**src/rtl/pulse_count_glyph_sequencer.sv**
```systemverilog
// Streams a latched BCD pulse count to the TFT blitter as glyph-ROM base addresses.
// Digits go out MSB first over a valid/ready handshake, with optional leading-zero blanking.
module pulse_count_glyph_sequencer #(
    parameter int NUM_DIGITS   = 8,
    parameter int ADDR_W       = 12,
    parameter int GLYPH_BASE   = 1024,
    parameter int GLYPH_STRIDE = 36,
    parameter int POS_W        = 3
) (
    input  logic                    clk,
    input  logic                    rst_n,
    input  logic                    start,
    input  logic                    lz_blank,
    input  logic [4*NUM_DIGITS-1:0] bcd_in,
    output logic                    busy,
    output logic                    glyph_valid,
    input  logic                    glyph_ready,
    output logic [ADDR_W-1:0]       glyph_addr,
    output logic [POS_W-1:0]        glyph_pos,
    output logic                    glyph_last,
    output logic                    done
);

    typedef enum logic [1:0] {
        IDLE = 2'd0,
        LOAD = 2'd1,
        EMIT = 2'd2
    } state_t;

    state_t                  state_r;
    logic [4*NUM_DIGITS-1:0] snap_r;
    logic                    lz_r;
    logic                    zrun_r;

    logic [POS_W-1:0]  sel_pos_s;
    logic [3:0]        sel_digit_s;
    logic              zrun_in_s;
    logic              zrun_next_s;
    logic [ADDR_W-1:0] sel_addr_s;

    function automatic logic [3:0] glyph_code(input logic [3:0] digit, input logic blank);
        logic [3:0] code;
        if (blank) begin
            code = 4'd11;
        end else begin
            case (digit)
                4'd0, 4'd1, 4'd2, 4'd3, 4'd4,
                4'd5, 4'd6, 4'd7, 4'd8, 4'd9: code = digit;
                4'd10:                        code = 4'd10;
                default:                      code = 4'd0;
            endcase
        end
        return code;
    endfunction

    function automatic logic [ADDR_W-1:0] glyph_address(input logic [3:0] code);
        int unsigned addr;
        addr = 32'(GLYPH_BASE) + 32'(code) * 32'(GLYPH_STRIDE);
        return ADDR_W'(addr);
    endfunction

    // Select the digit to present next; zrun tracks "every digit so far was zero" under blanking.
    always_comb begin
        sel_pos_s = glyph_pos - POS_W'(1);
        zrun_in_s = zrun_r;
        if (state_r == LOAD) begin
            sel_pos_s = POS_W'(NUM_DIGITS - 1);
            zrun_in_s = lz_r;
        end else begin
            zrun_in_s = zrun_r;
        end
        sel_digit_s = snap_r[int'(sel_pos_s) * 4 +: 4];
        zrun_next_s = zrun_in_s & (sel_digit_s == 4'd0);
        sel_addr_s  = glyph_address(glyph_code(sel_digit_s,
                                               zrun_next_s & (sel_pos_s != {POS_W{1'b0}})));
    end

    // Frame sequencer with registered handshake outputs.
    always_ff @(posedge clk or negedge rst_n) begin
        if (!rst_n) begin
            state_r     <= IDLE;
            snap_r      <= {(4*NUM_DIGITS){1'b0}};
            lz_r        <= 1'b0;
            zrun_r      <= 1'b0;
            busy        <= 1'b0;
            glyph_valid <= 1'b0;
            glyph_addr  <= {ADDR_W{1'b0}};
            glyph_pos   <= {POS_W{1'b0}};
            glyph_last  <= 1'b0;
            done        <= 1'b0;
        end else begin
            done <= 1'b0;
            case (state_r)
                IDLE: begin
                    if (start) begin
                        snap_r  <= bcd_in;
                        lz_r    <= lz_blank;
                        busy    <= 1'b1;
                        state_r <= LOAD;
                    end else begin
                        state_r <= IDLE;
                    end
                end
                LOAD: begin
                    glyph_valid <= 1'b1;
                    glyph_pos   <= sel_pos_s;
                    glyph_addr  <= sel_addr_s;
                    glyph_last  <= (sel_pos_s == {POS_W{1'b0}});
                    zrun_r      <= zrun_next_s;
                    state_r     <= EMIT;
                end
                EMIT: begin
                    if (glyph_ready) begin
                        if (glyph_last) begin
                            glyph_valid <= 1'b0;
                            glyph_addr  <= {ADDR_W{1'b0}};
                            glyph_pos   <= {POS_W{1'b0}};
                            glyph_last  <= 1'b0;
                            busy        <= 1'b0;
                            done        <= 1'b1;
                            state_r     <= IDLE;
                        end else begin
                            glyph_pos  <= sel_pos_s;
                            glyph_addr <= sel_addr_s;
                            glyph_last <= (sel_pos_s == {POS_W{1'b0}});
                            zrun_r     <= zrun_next_s;
                        end
                    end else begin
                        state_r <= EMIT;
                    end
                end
                default: begin
                    state_r <= IDLE;
                end
            endcase
        end
    end

endmodule

```
**config.mk**
```make
export PLATFORM = ihp-sg13g2
export DESIGN_NAME = pulse_count_glyph_sequencer
export DESIGN_NICKNAME = d
export VERILOG_FILES = /design/src/rtl/pulse_count_glyph_sequencer.sv
export SDC_FILE = /design/constraint.sdc
export NUM_CORES = 1
export LEC_CHECK = 0
export ABC_AREA = 1
export BUFFER_PORTS_ARGS = -buffer_cell sg13g2_buf_1
export CAP_MARGIN = 30
export CORE_ASPECT_RATIO = 0.6
export CORE_MARGIN = 30
export CORE_UTILIZATION = 44
export DETAILED_ROUTE_END_ITERATION = 6
export GPL_TIMING_DRIVEN = 0
export HOLD_SLACK_MARGIN = 0.1
export PLACE_DENSITY = 0.71
export REMOVE_ABC_BUFFERS = 1
export SYNTH_ARGS = -nofsm -noshare
export SYNTH_HDL_FRONTEND = slang
export SYNTH_SLANG_ARGS = --single-unit
```
**constraint.sdc**
```tcl
create_clock -name clk -period 2.32 [get_ports clk]
set_input_delay 0.232 -clock clk [delete_from_list [all_inputs] [get_ports clk]]
set_output_delay 0.232 -clock clk [all_outputs]
set_load 0.1 [all_outputs]
```
==> results of run 1 <==
-- layout make-up --
class | instances | share of cell area (%)
tie cells | 4 | 0.552
multi-input cells | 193 | 32.4
clock buffers | 9 | 2.49
inverters | 49 | 5.15
flip-flops and latches | 51 | 47.5
clock inverters | 5 | 0.518
repair buffers | 82 | 11.4
-- timing repair --
| item | CTS | global route |
|---|---|---|
| endpoints found under the setup margin | 0 | 1 |
| hold endpoints to repair | 0 | 0 |
| gates resized for setup | 0 | 1 |
-- through the flow --
stage | hold slack, ns | utilization (%) | instances
after global placement | 0.282 | 49.0 | 348
final | 0.163 | 52.8 | 393
after CTS | 0.154 | 52.8 | 393
after detailed placement | 0.285 | 51.2 | 379
after global routing | 0.147 | 52.8 | 393
after floorplan | 0.270 | - | 297
-- state kept, by name (all words and copies together) (netlist names) --
name         count
busy             1
done             1
glyph_addr       8
glyph_last       1
glyph_pos        3
glyph_valid      1
lz_r             1
snap_r          32
state_r          2
zrun_r           1
-- worst min path at each step --
stage          cells past startpoint                endpoint                    from  slack, ns
2_1_floorplan                      2  snap_r[16]$_DFFE_PN0P_  snap_r[16]$_DFFE_PN0P_       0.27
3_3_place_gp                       2   snap_r[5]$_DFFE_PN0P_   snap_r[5]$_DFFE_PN0P_       0.28
3_5_place_dp                       2  snap_r[10]$_DFFE_PN0P_  snap_r[10]$_DFFE_PN0P_       0.29
4_1_cts                            3        lz_r$_DFFE_PN0P_                lz_blank       0.15
5_1_grt                            3        lz_r$_DFFE_PN0P_                lz_blank       0.15
6_report                           2  state_r[1]$_DFFE_PN0P_             glyph_ready       0.16
-- per-layer routing --
layer   part of all wire [%]  track usage, %
Metal2                    48            10.7
Metal4                  0.62          0.0165
Metal5                 0.052               0
Metal3                    51            9.09
-- cells in the final DEF (no fill, tap or decap), types with 6 or more instances in the layout --
cell,Yosys,routed
buf_4,0,9
inv_1,47,52
nand3_1,37,37
buf_1,13,81
nand2b_1,6,6
mux2_1,6,6
nor2_1,31,31
nand2_1,46,46
a21oi_1,29,29
dfrbpq_1,51,51
o21ai_1,18,18
nand2_2,6,6
-- worst max-delay path: stages, from the launching register on --
cell	delay [ns]
dfrbpq_1	0.19
inv_2	0.04
nand2_2	0.12
nor2b_2	0.13
buf_1	0.16
nand2_2	0.07
buf_1	0.18
buf_2	0.18
nand2_1	0.06
nand3_1	0.05
nand2_1	0.06
nand2_1	0.04
nand2_1	0.14
nor2_2	0.11
nand3_1	0.14
nand2_1	0.09
nand2_1	0.08
nand2_1	0.05
nand2_1	0.05
nand2_1	0.03
-- power by group through the flow --
stage                     Clock (µW)  Sequential [µW]  Combinational, µW
after global routing             375             1820               1860
after global placement             0             1810               1590
after CTS                        355             1800               1680
after floorplan                    0             2110                952
final                            345             1800               1680
after detailed placement           0             1820               1670
-- kinds of logic after synthesis --
kind of cell           Yosys count
and+or+nand+nor                138
buffers and inverters           64
DFF                             51
AOI/OAI and AO/OA               49
muxes                            6
other                            1
==> summary.md, run 1 <==
| Metric | Value |
|---|---|
| Outcome | finished, final reports clean |
| Post-Syn Area | 4600 µm² |
| MaxCap Viol Count | 0 |
| Slew headroom | 82.7% |
| DP HPWL | 7.86 mm |
| Worst Setup Path Type | register to register |
| Slew @ Worst Pin | 0.434 ns |
| Cts bufs inserted | 9 |
| Clock period minus worst slack | 2.07 ns |
| R2R Path End | glyph_addr[5]$_DFFE_PN0P_ |
| Comb power frac | 44.0% |
| Startpoint types | register |
| Crit path capture type | register |
| Maximum vdd drop | 9.37 mV |
| Critical path endpoint | glyph_addr[5]$_DFFE_PN0P_ |
| Level count of the clock H-tree | 3 |
| Max FO, Critical Path | 8 |
| Reg2reg setup slack | 0.25 ns |
| Clock transition at the registers of the reported paths | 0.05 ns |
| GRT overflow | 0 |
| Mux cell area share after synthesis | 2.36% |
| NetSw | 1480 µW |
| Core Region | 9940 µm² |
| Multi-input logic area | 1700 µm² |
| Final wirelength | 9.67 mm |
| GRT Total Usage | 4.92% |
| Largest net degree at the start of global routing | 9 |
| Clock Power Share | 9.0% |
| Dominant cell type by area after synthesis | dfrbpq_1 |
| Mapped Cells | 309 |
| RSZ-0062 raised after global routing | no |
| Chip height | 139 µm |
| First-pass GRT wire length | 15.1 mm |
| Place WS | 0.232 ns |
| Vias in the first global route | 2328 |
| CTS tree | built |
| Syn_area_per_cell | 14.9 µm² |
| DRC viols | 0 |
| Hold Violations, Final | 0 |
| Antenna viol nets, final | 0 |
| Ant diodes | 0 |
| # Post-CTS Setup Buffers | 0 |
| Vias per cell | 5.40 |
| Metal3 WL | 4.92 mm |
| Dominant cell by count in the synthesized netlist | dfrbpq_1 |
| Metal2 WL | 4.68 mm |
| Initial core utilization | 46.3% |
| Share of layout cells above drive strength 1 | 6.11% |
| GP Congestion | 0.510 |
| DR WL/cell | 24.6 µm |
| IO Count | 56 |
| Worst setup margin | 0.245 ns |
| Synth cell types | 22 |
| Synth warn | 1 |
| Most frequent cells after synthesis | dfrbpq_1, inv_1, nand2_1, nand3_1, nor2_1 |
| Root Driver | buf_4 |
| Largest cells by area after synthesis | dfrbpq_1, nand3_1, nand2_1 |
| Nets | 427 |
| Tot Pwr | 3830 µW |
| Clk Latency, worst-skew pair | 0.23 ns |
| Die Footprint | 26700 µm² |
| Post-synthesis xor/xnor area fraction | 0% |
| Skew final | 0.00614 ns |
| Worst min-delay path class | primary input to register |
| Simple-Gate Fraction of Synth Area | 24.8% |
| Pwr Density | 728 nW/µm² |
| Critical Path Source | state_r[1]$_DFFE_PN0P_ |
| Post-synthesis compound-gate area fraction | 9.81% |
| Max-fanout violation count | 0 |
| Slew Limit Fails | 0 |
| Critical Path RT | 2.44 ns |
| Layout Area Growth over Synthesis | 14.1% |
| Main combinational cell family by area after synthesis | simple AND/OR/NAND/NOR gates |
| Reg2Reg Depth | 19 |
| FF-to-FF Start | state_r[1]$_DFFE_PN0P_ |
| Fin crit share | 89.4% |
| Switching share of power | 38.7% |
| Worst path arrival time | 2.19 ns |
| DR vias | 2122 |
| Row count | 20 |
| Max Freq | 482 MHz |
| Pre-antenna DRT Iters | 5 |
| Register cell area after layout | 2500 µm² |
| PortBufs | 51 |
| Finished Cell Area | 5250 µm² |
| Synth Register Bits | 51 |
| Seq pwr share | 47.0% |
| Area after DPL | 5090 µm² |
| Sum of negative setup slack | 0 ns |
| Pleak | 0.306 µW |
| Die X | 192 µm |
| Top cell type's share of synthesized area | 54.3% |
| Fill cell count | 613 |
| Hold-fix buffers, CTS | 0 |
| Tap Count | 0 |
| Metal4 WL post-DR | 60 µm |
| Finish-stage setup viols | 0 |
| Initial antenna violation count | 0 |
| Internal Power | 2340 µW |
| Clk sinks | 51 |
| Ys flop type | dfrbpq_1 |
| Max Root-Sink Buffers | 2 |
| Post-synthesis sequential area ratio | 54.3% |
| Initial DRC count | 73 |
Note: power is estimated with default switching activity, not from simulation.
==> inputs of run 2 (changes only) <==
--- a/config.mk
+++ b/config.mk
@@ -7,9 +7,10 @@
 export LEC_CHECK = 0
 export ABC_AREA = 1
-export BUFFER_PORTS_ARGS = -buffer_cell sg13g2_buf_1
+export BUFFER_PORTS_ARGS = -buffer_cell sg13g2_buf_2
 export CAP_MARGIN = 30
 export CORE_ASPECT_RATIO = 0.6
 export CORE_MARGIN = 30
 export CORE_UTILIZATION = 44
+export CTS_BUF_LIST = sg13g2_buf_8 sg13g2_buf_16
 export DETAILED_ROUTE_END_ITERATION = 6
 export GPL_TIMING_DRIVEN = 0
==> constraint.sdc (replaced) <==
create_clock -name clk -period 2.32 [get_ports clk]
set_input_delay 0.232 -clock clk [delete_from_list [all_inputs] [get_ports clk]]
set_output_delay 0.232 -clock clk [all_outputs]
set_load 0.05 [all_outputs]
==> run 2 against run 1 <==
Die area stayed put. Cell area is 3.2% higher. Setup slack better by 0.080 ns. Utilization is 1.7 points higher. Critical path depth is 1 lower. Critical endpoint unchanged. Largest power group unchanged. Highest routed layer is now Metal4.
==> summary.md, run 2 (synthesis results as in run 1) <==
| Metric | Value |
|---|---|
| Initial core utilization | 46.3% (unchanged) |
| Clk sinks | 51 (unchanged) |
| MaxCap Viol Count | 0 (unchanged) |
| GRT Total Usage | 5.06% (+0.14 points) |
| DP HPWL | 7.98 mm (+1.6%) |
| Max Root-Sink Buffers | 2 (unchanged) |
| Ant diodes | 0 (unchanged) |
| Layout Area Growth over Synthesis | 17.8% |
| Startpoint types | register |
| Core Region | 9940 µm² (unchanged) |
| Metal3 Resource Use GR | 9.43% (+0.34 points) |
| Worst Setup Path Type | register to register |
| Die Footprint | 26700 µm² (unchanged) |
| Commonest non-fill, non-tap cell in the layout | buf_2 |
| DR vias | 2183 (+2.9%) |
| DR WL/cell | 24.8 µm (+0.68%) |
| Min Hold Slack | 0.205 ns (+0.0413 ns) |
| Level count of the clock H-tree | 3 (unchanged) |
| Pleak | 0.307 µW (+0.30%) |
| Vias in the first global route | 2414 (+3.7%) |
| Root Driver | buf_8 |
| GRT overflow | 0 (unchanged) |
| GRT Max-Usage Layer | Metal2 |
| Area after DPL | 5190 µm² (+1.8%) |
| Largest regs | snap_r: 32 flops, glyph_addr: 8 flops, glyph_pos: 3 flops |
| Tap Count | 0 (unchanged) |
| RSZ-0062 raised after global routing | no |
| PortBufs | 51 (unchanged) |
| Biggest register | snap_r |
| Row count | 20 (unchanged) |
| Crit path capture type | register |
| GP Congestion | 0.510 (about the same) |
| Vias per cell | 5.57 (+3.1%) |
| Initial antenna violation count | 0 (unchanged) |
| Finished Cell Area | 5420 µm² (+3.2%) |
| Worst setup margin | 0.325 ns (+0.0800 ns) |
| Slew Limit Fails | 0 (unchanged) |
| Cts bufs inserted | 9 (unchanged) |
| First-pass GRT wire length | 15.2 mm (+0.86%) |
| Fin crit share | 86.0% (-3.4 points) |
| Chip height | 139 µm (unchanged) |
| Critical Path RT | 2.38 ns (-0.06 ns) |
| Sum of negative setup slack | 0 ns (unchanged) |
| Finish-stage setup viols | 0 (unchanged) |
| Initial DRC count | 94 (+29%) |
| Slew headroom | 88.5% (+5.8 points) |
| PostCTS Resize Cnt | 0 (unchanged) |
| Max-fanout violation count | 0 (unchanged) |
| Maximum vdd drop | 9.69 mV (+3.4%) |
| Max FO, Critical Path | 8 (unchanged) |
| Worst min-delay path class | primary input to register |
| Hold Violations, Final | 0 (unchanged) |
| # Post-CTS Setup Buffers | 0 (unchanged) |
| Pre-antenna DRT Iters | 4 (-1) |
| Most frequent cells in the layout | buf_2, inv_1, dfrbpq_1 |
| Clk Latency, worst-skew pair | 0.18 ns (-0.05 ns) |
| Nets | 426 (-0.23%) |
| Largest net degree at the start of global routing | 9 (unchanged) |
| Share of layout cells above drive strength 1 | 19.4% (+13 points) |
| IO Count | 56 (unchanged) |
| Antenna viol nets, final | 0 (unchanged) |
| Reg2reg setup slack | 0.33 ns (+0.08 ns) |
| Max Freq | 501 MHz (+4.0%) |
| Clock transition at the registers of the reported paths | 0.03 ns (-0.02 ns) |
| Outcome | finished, final reports clean |
| Skew final | 0.00308 ns (-0.00306 ns) |
| Place WS | 0.131 ns (-0.101 ns) |
| Grt Metal2 use | 10.8% (+0.12 points) |
| Final wirelength | 9.71 mm (+0.42%) |
| Slew @ Worst Pin | 0.288 ns (-0.146 ns) |
| Global routing Metal4 resource utilization | 0.115% (+0.099 points) |
| Clock period minus worst slack | 1.99 ns (-0.0800 ns) |
| Pwr Density | 712 nW/µm² (-2.3%) |
| Worst path arrival time | 2.05 ns (-0.14 ns) |
| Die X | 192 µm (unchanged) |
| CTS tree | built |
| Number of flip-flops in the largest register | 32 (unchanged) |
| DRC viols | 0 (unchanged) |
| Hold-fix buffers, CTS | 0 (unchanged) |
==> run 2: cell count changes in the layout (fill, tap and decap cells not counted), sizes merged <==
| cell | previous run | this run |
|---|---|---|
| buf | 91 | 90 |
==> run 2: per-layer routing <==
metal	vias up	routed length, µm
Metal1	1177	-
Metal2	984	4570
Metal3	22	5030
Metal4	0	106
Metal5	-	0
==> run 2: cell type report <==
cell class | instances | area, µm²
clock buffers | 9 | 212
repair buffers | 81 | 684
multi-input cells | 193 | 1700
flip-flops and latches | 51 | 2500
tie cells | 4 | 29.0
inverters | 49 | 270
clock inverters | 5 | 27.2
fillers | 586 | 4520
==> run 2: critical path, cell delays in order (launching register included) <==
cell	delay, ns
dfrbpq_1	0.18
inv_2	0.04
nand2_2	0.11
nor2b_2	0.13
buf_1	0.15
nand2_2	0.11
buf_2	0.14
buf_2	0.14
nand2b_1	0.07
nand3_1	0.06
nand3_1	0.10
nand2_2	0.09
nor2b_1	0.13
nand3_1	0.12
nand2_1	0.08
nand2_1	0.08
nand2_1	0.05
nand2_1	0.05
nand2_1	0.03
==> run 2: worst paths after layout <==
path	from	cells after the start	endpoint
min	glyph_ready	2	state_r[1]$_DFFE_PN0P_
max reg2reg	state_r[1]$_DFFE_PN0P_	18	glyph_addr[5]$_DFFE_PN0P_
max in group asynchronous	rst_n	4	snap_r[1]$_DFFE_PN0P_
min in group asynchronous	rst_n	2	glyph_addr[7]$_DFFE_PN0P_
max	state_r[1]$_DFFE_PN0P_	18	glyph_addr[5]$_DFFE_PN0P_
min reg2reg	snap_r[30]$_DFFE_PN0P_	2	snap_r[30]$_DFFE_PN0P_
==> run 2: power by group <==
group          total, µW  switching, µW  internal (µW)
Combinational       1540           1020            521
Sequential          1800           97.0           1710
Clock                512            220            292
==> run 2: stage by stage <==
step,utilization (%),std cells,total power [µW]
finish,54.5,392,3860
global route,54.5,392,4120
global placement,49.9,348,3250
floorplan,-,297,2890
CTS,54.6,393,3880
detailed placement,52.2,379,3360
==> inputs of run 3 (changes only) <==
CORE_ASPECT_RATIO = 1.2   (was 0.6)
==> run 3 against run 2 <==
First-iteration DRC count shrank 17%. Routed wire length decreased by 1.6%. Maximum frequency grew 0.27%. Global-route usage about the same. Flip-flop and latch count is the same. Sequential power about the same. Non-clock buffer count grew 1. Total power down 0.40%. Critical path type unchanged. Largest cell class unchanged. Highest routed layer is now Metal5.
==> summary.md, run 3 (synthesis results as in run 1) <==
| Metric | Value |
|---|---|
| Commonest non-fill, non-tap cell in the layout | inv_1 |
| Hold-fix buffers, CTS | 0 (unchanged) |
| Core Region | 10200 µm² (+2.7%) |
| Worst Setup Path Type | register to register |
| Metal3 WL | 4.04 mm (-20%) |
| Critical Path RT | 2.38 ns (about the same) |
| Nets | 427 (+0.23%) |
| Die Footprint | 26400 µm² (-1.3%) |
| Clock period minus worst slack | 1.99 ns (-0.00542 ns) |
| Metal2 WL | 5.38 mm (+18%) |
| RSZ-0062 raised after global routing | no |
| MaxCap Viol Count | 0 (unchanged) |
| Cts bufs inserted | 9 (unchanged) |
| Final Non-Filler Cells | 393 (+0.26%) |
| Row count | 29 (+45%) |
| DRC viols | 0 (unchanged) |
| CTS tree | built |
| Outcome | finished, final reports clean |
| Maximum vdd drop | 5.73 mV (-41%) |
| Root Driver | buf_8 |
| Largest regs | snap_r: 32 flops, glyph_addr: 8 flops, glyph_pos: 3 flops |
| PortBufs | 51 (unchanged) |
| Clock transition at the registers of the reported paths | 0.03 ns (about the same) |
| Slew headroom | 89.8% (+1.3 points) |
| Pleak | 0.328 µW (+6.7%) |
| Slew @ Worst Pin | 0.256 ns (-0.0317 ns) |
| Hold Path End | state_r[1]$_DFFE_PN0P_ |
| Initial antenna violation count | 0 (unchanged) |
| Layout Area Growth over Synthesis | 17.8% (about the same) |
| Reg2reg setup slack | 0.33 ns (about the same) |
| Final wirelength | 9.55 mm (-1.6%) |
| R2R Path End | glyph_addr[5]$_DFFE_PN0P_ |
| PostCTS Resize Cnt | 0 (unchanged) |
| Vias per cell | 5.53 (-0.76%) |
| Clk Latency, worst-skew pair | 0.18 ns (about the same) |
| Largest net degree at the start of global routing | 9 (unchanged) |
| DR vias | 2172 (-0.50%) |
| Skew final | 0.00383 ns (+0.000757 ns) |
| Clk sinks | 51 (unchanged) |
| Max Root-Sink Buffers | 2 (unchanged) |
| Finish-stage setup viols | 0 (unchanged) |
| Most frequent cells in the layout | inv_1, dfrbpq_1, buf_2 |
| Number of flip-flops in the largest register | 32 (unchanged) |
| Startpoint types | register |
| Worst min-delay path class | primary input to register |
| Tap Count | 0 (unchanged) |
| Sum of negative setup slack | 0 ns (unchanged) |
| # Post-CTS Setup Buffers | 0 (unchanged) |
| Metal4 WL post-DR | 124 µm (+17%) |
| Initial core utilization | 45.1% (-1.2 points) |
| Placed Cells | 379 (unchanged) |
| DP HPWL | 7.65 mm (-4.1%) |
| Max FO, Critical Path | 8 (unchanged) |
| Fin crit share | 85.7% (-0.23 points) |
| Chip height | 172 µm (+24%) |
| First-pass GRT wire length | 14.7 mm (-3.4%) |
| Worst hold start | glyph_ready |
| FF-to-FF Start | state_r[1]$_DFFE_PN0P_ |
| Antenna viol nets, final | 0 (unchanged) |
| Pre-antenna DRT Iters | 4 (unchanged) |
| Hold Violations, Final | 0 (unchanged) |
| Switching share of power | 34.5% (-0.21 points) |
| Initial DRC count | 78 (-17%) |
| GP Congestion | 0.502 (-1.5%) |
| Level count of the clock H-tree | 3 (unchanged) |
| DR WL/cell | 24.3 µm (-1.9%) |
| Internal Power | 2520 µW (about the same) |
| Ant diodes | 0 (unchanged) |
| Crit path capture type | register |
| Hold depth | 2 (unchanged) |
| Comb power frac | 39.9% (about the same) |
| Clock Power Share | 13.2% (about the same) |
| Max-fanout violation count | 0 (unchanged) |
| Slew Limit Fails | 0 (unchanged) |
| NetSw | 1330 µW (-1.0%) |
| GRT Total Usage | 5.09% (+0.029 points) |
| Reg2Reg Depth | 19 (+1) |
| Share of layout cells above drive strength 1 | 18.8% (-0.56 points) |
| GRT overflow | 0 (unchanged) |
| Die X | 153 µm (-20%) |
| Seq pwr share | 46.9% (+0.2 points) |
| Worst path arrival time | 2.05 ns (about the same) |
| Pwr Density | 708 nW/µm² (-0.47%) |
| Biggest register | snap_r |
| IO Count | 56 (unchanged) |
| Vias in the first global route | 2210 (-8.5%) |
| Max Freq | 503 MHz (+0.27%) |
run 3: power groups by stage:
| stage | Combinational, µW | Clock, µW | Sequential (µW) |
|---|---|---|---|
| 5_1_grt | 1710 | 547 | 1830 |
| 2_1_floorplan | 944 | 0 | 1940 |
| 6_report | 1530 | 509 | 1800 |
| 3_3_place_gp | 1440 | 0 | 1810 |
| 3_5_place_dp | 1520 | 0 | 1810 |
| 4_1_cts | 1530 | 520 | 1800 |
run 3: worst max-delay path, stage by stage, from the launching register on:
cell	delay (ns)
dfrbpq_1	0.18
inv_2	0.04
nand2_2	0.11
nor2b_2	0.12
buf_1	0.16
nand2_2	0.06
buf_1	0.13
buf_1	0.18
nand2b_1	0.09
nand3_1	0.05
nand3_1	0.11
nand2_2	0.09
nand2_1	0.06
nor2b_1	0.08
nand3_1	0.12
nand2_1	0.08
nand2_1	0.07
nand2_1	0.05
nand2_1	0.05
nand2_1	0.03
run 3: final cells by class:
cell class              count  area [µm²]
clock inverters             5        27.2
clock buffers               9         212
tie cells                   4        29.0
inverters                  49         270
flip-flops and latches     51        2500
fillers                   586        4780
repair buffers             82         688
multi-input cells         193        1700
run 3: worst max-delay path by stage:
stage / startpoint / to / slack (ns)
finish: state_r[1]$_DFFE_PN0P_ / glyph_addr[5]$_DFFE_PN0P_ / 0.33
global route: state_r[1]$_DFFE_PN0P_ / glyph_addr[5]$_DFFE_PN0P_ / 0.12
CTS: state_r[1]$_DFFE_PN0P_ / glyph_addr[5]$_DFFE_PN0P_ / 0.35
detailed placement: state_r[1]$_DFFE_PN0P_ / glyph_addr[5]$_DFFE_PN0P_ / 0.38
global placement: start / snap_r[15]$_DFFE_PN0P_ / -0.19
floorplan: start / snap_r[0]$_DFFE_PN0P_ / 0.43
run 3: stage by stage:
| stage | instance area, µm² | total power, µW | hold WS, ns | utilization, % | setup slack (ns) |
|---|---|---|---|---|---|
| 2_1_floorplan | 4500 | 2890 | 0.270 | - | 0.431 |
| 3_3_place_gp | 4960 | 3240 | 0.280 | 48.6 | -0.188 |
| 3_5_place_dp | 5190 | 3340 | 0.283 | 50.8 | 0.376 |
| 4_1_cts | 5430 | 3860 | 0.192 | 53.2 | 0.354 |
| 5_1_grt | 5430 | 4080 | 0.189 | 53.2 | 0.121 |
| 6_report | 5430 | 3840 | 0.204 | 53.2 | 0.331 |
run 3: per-layer routing:
layer	vias to the layer above	track usage, %	part of all wire, %
Metal3	34	7.58	42
Metal5	-	0	0.094
Metal1	1181	-	-
Metal4	2	0	1.3
Metal2	955	13.5	56
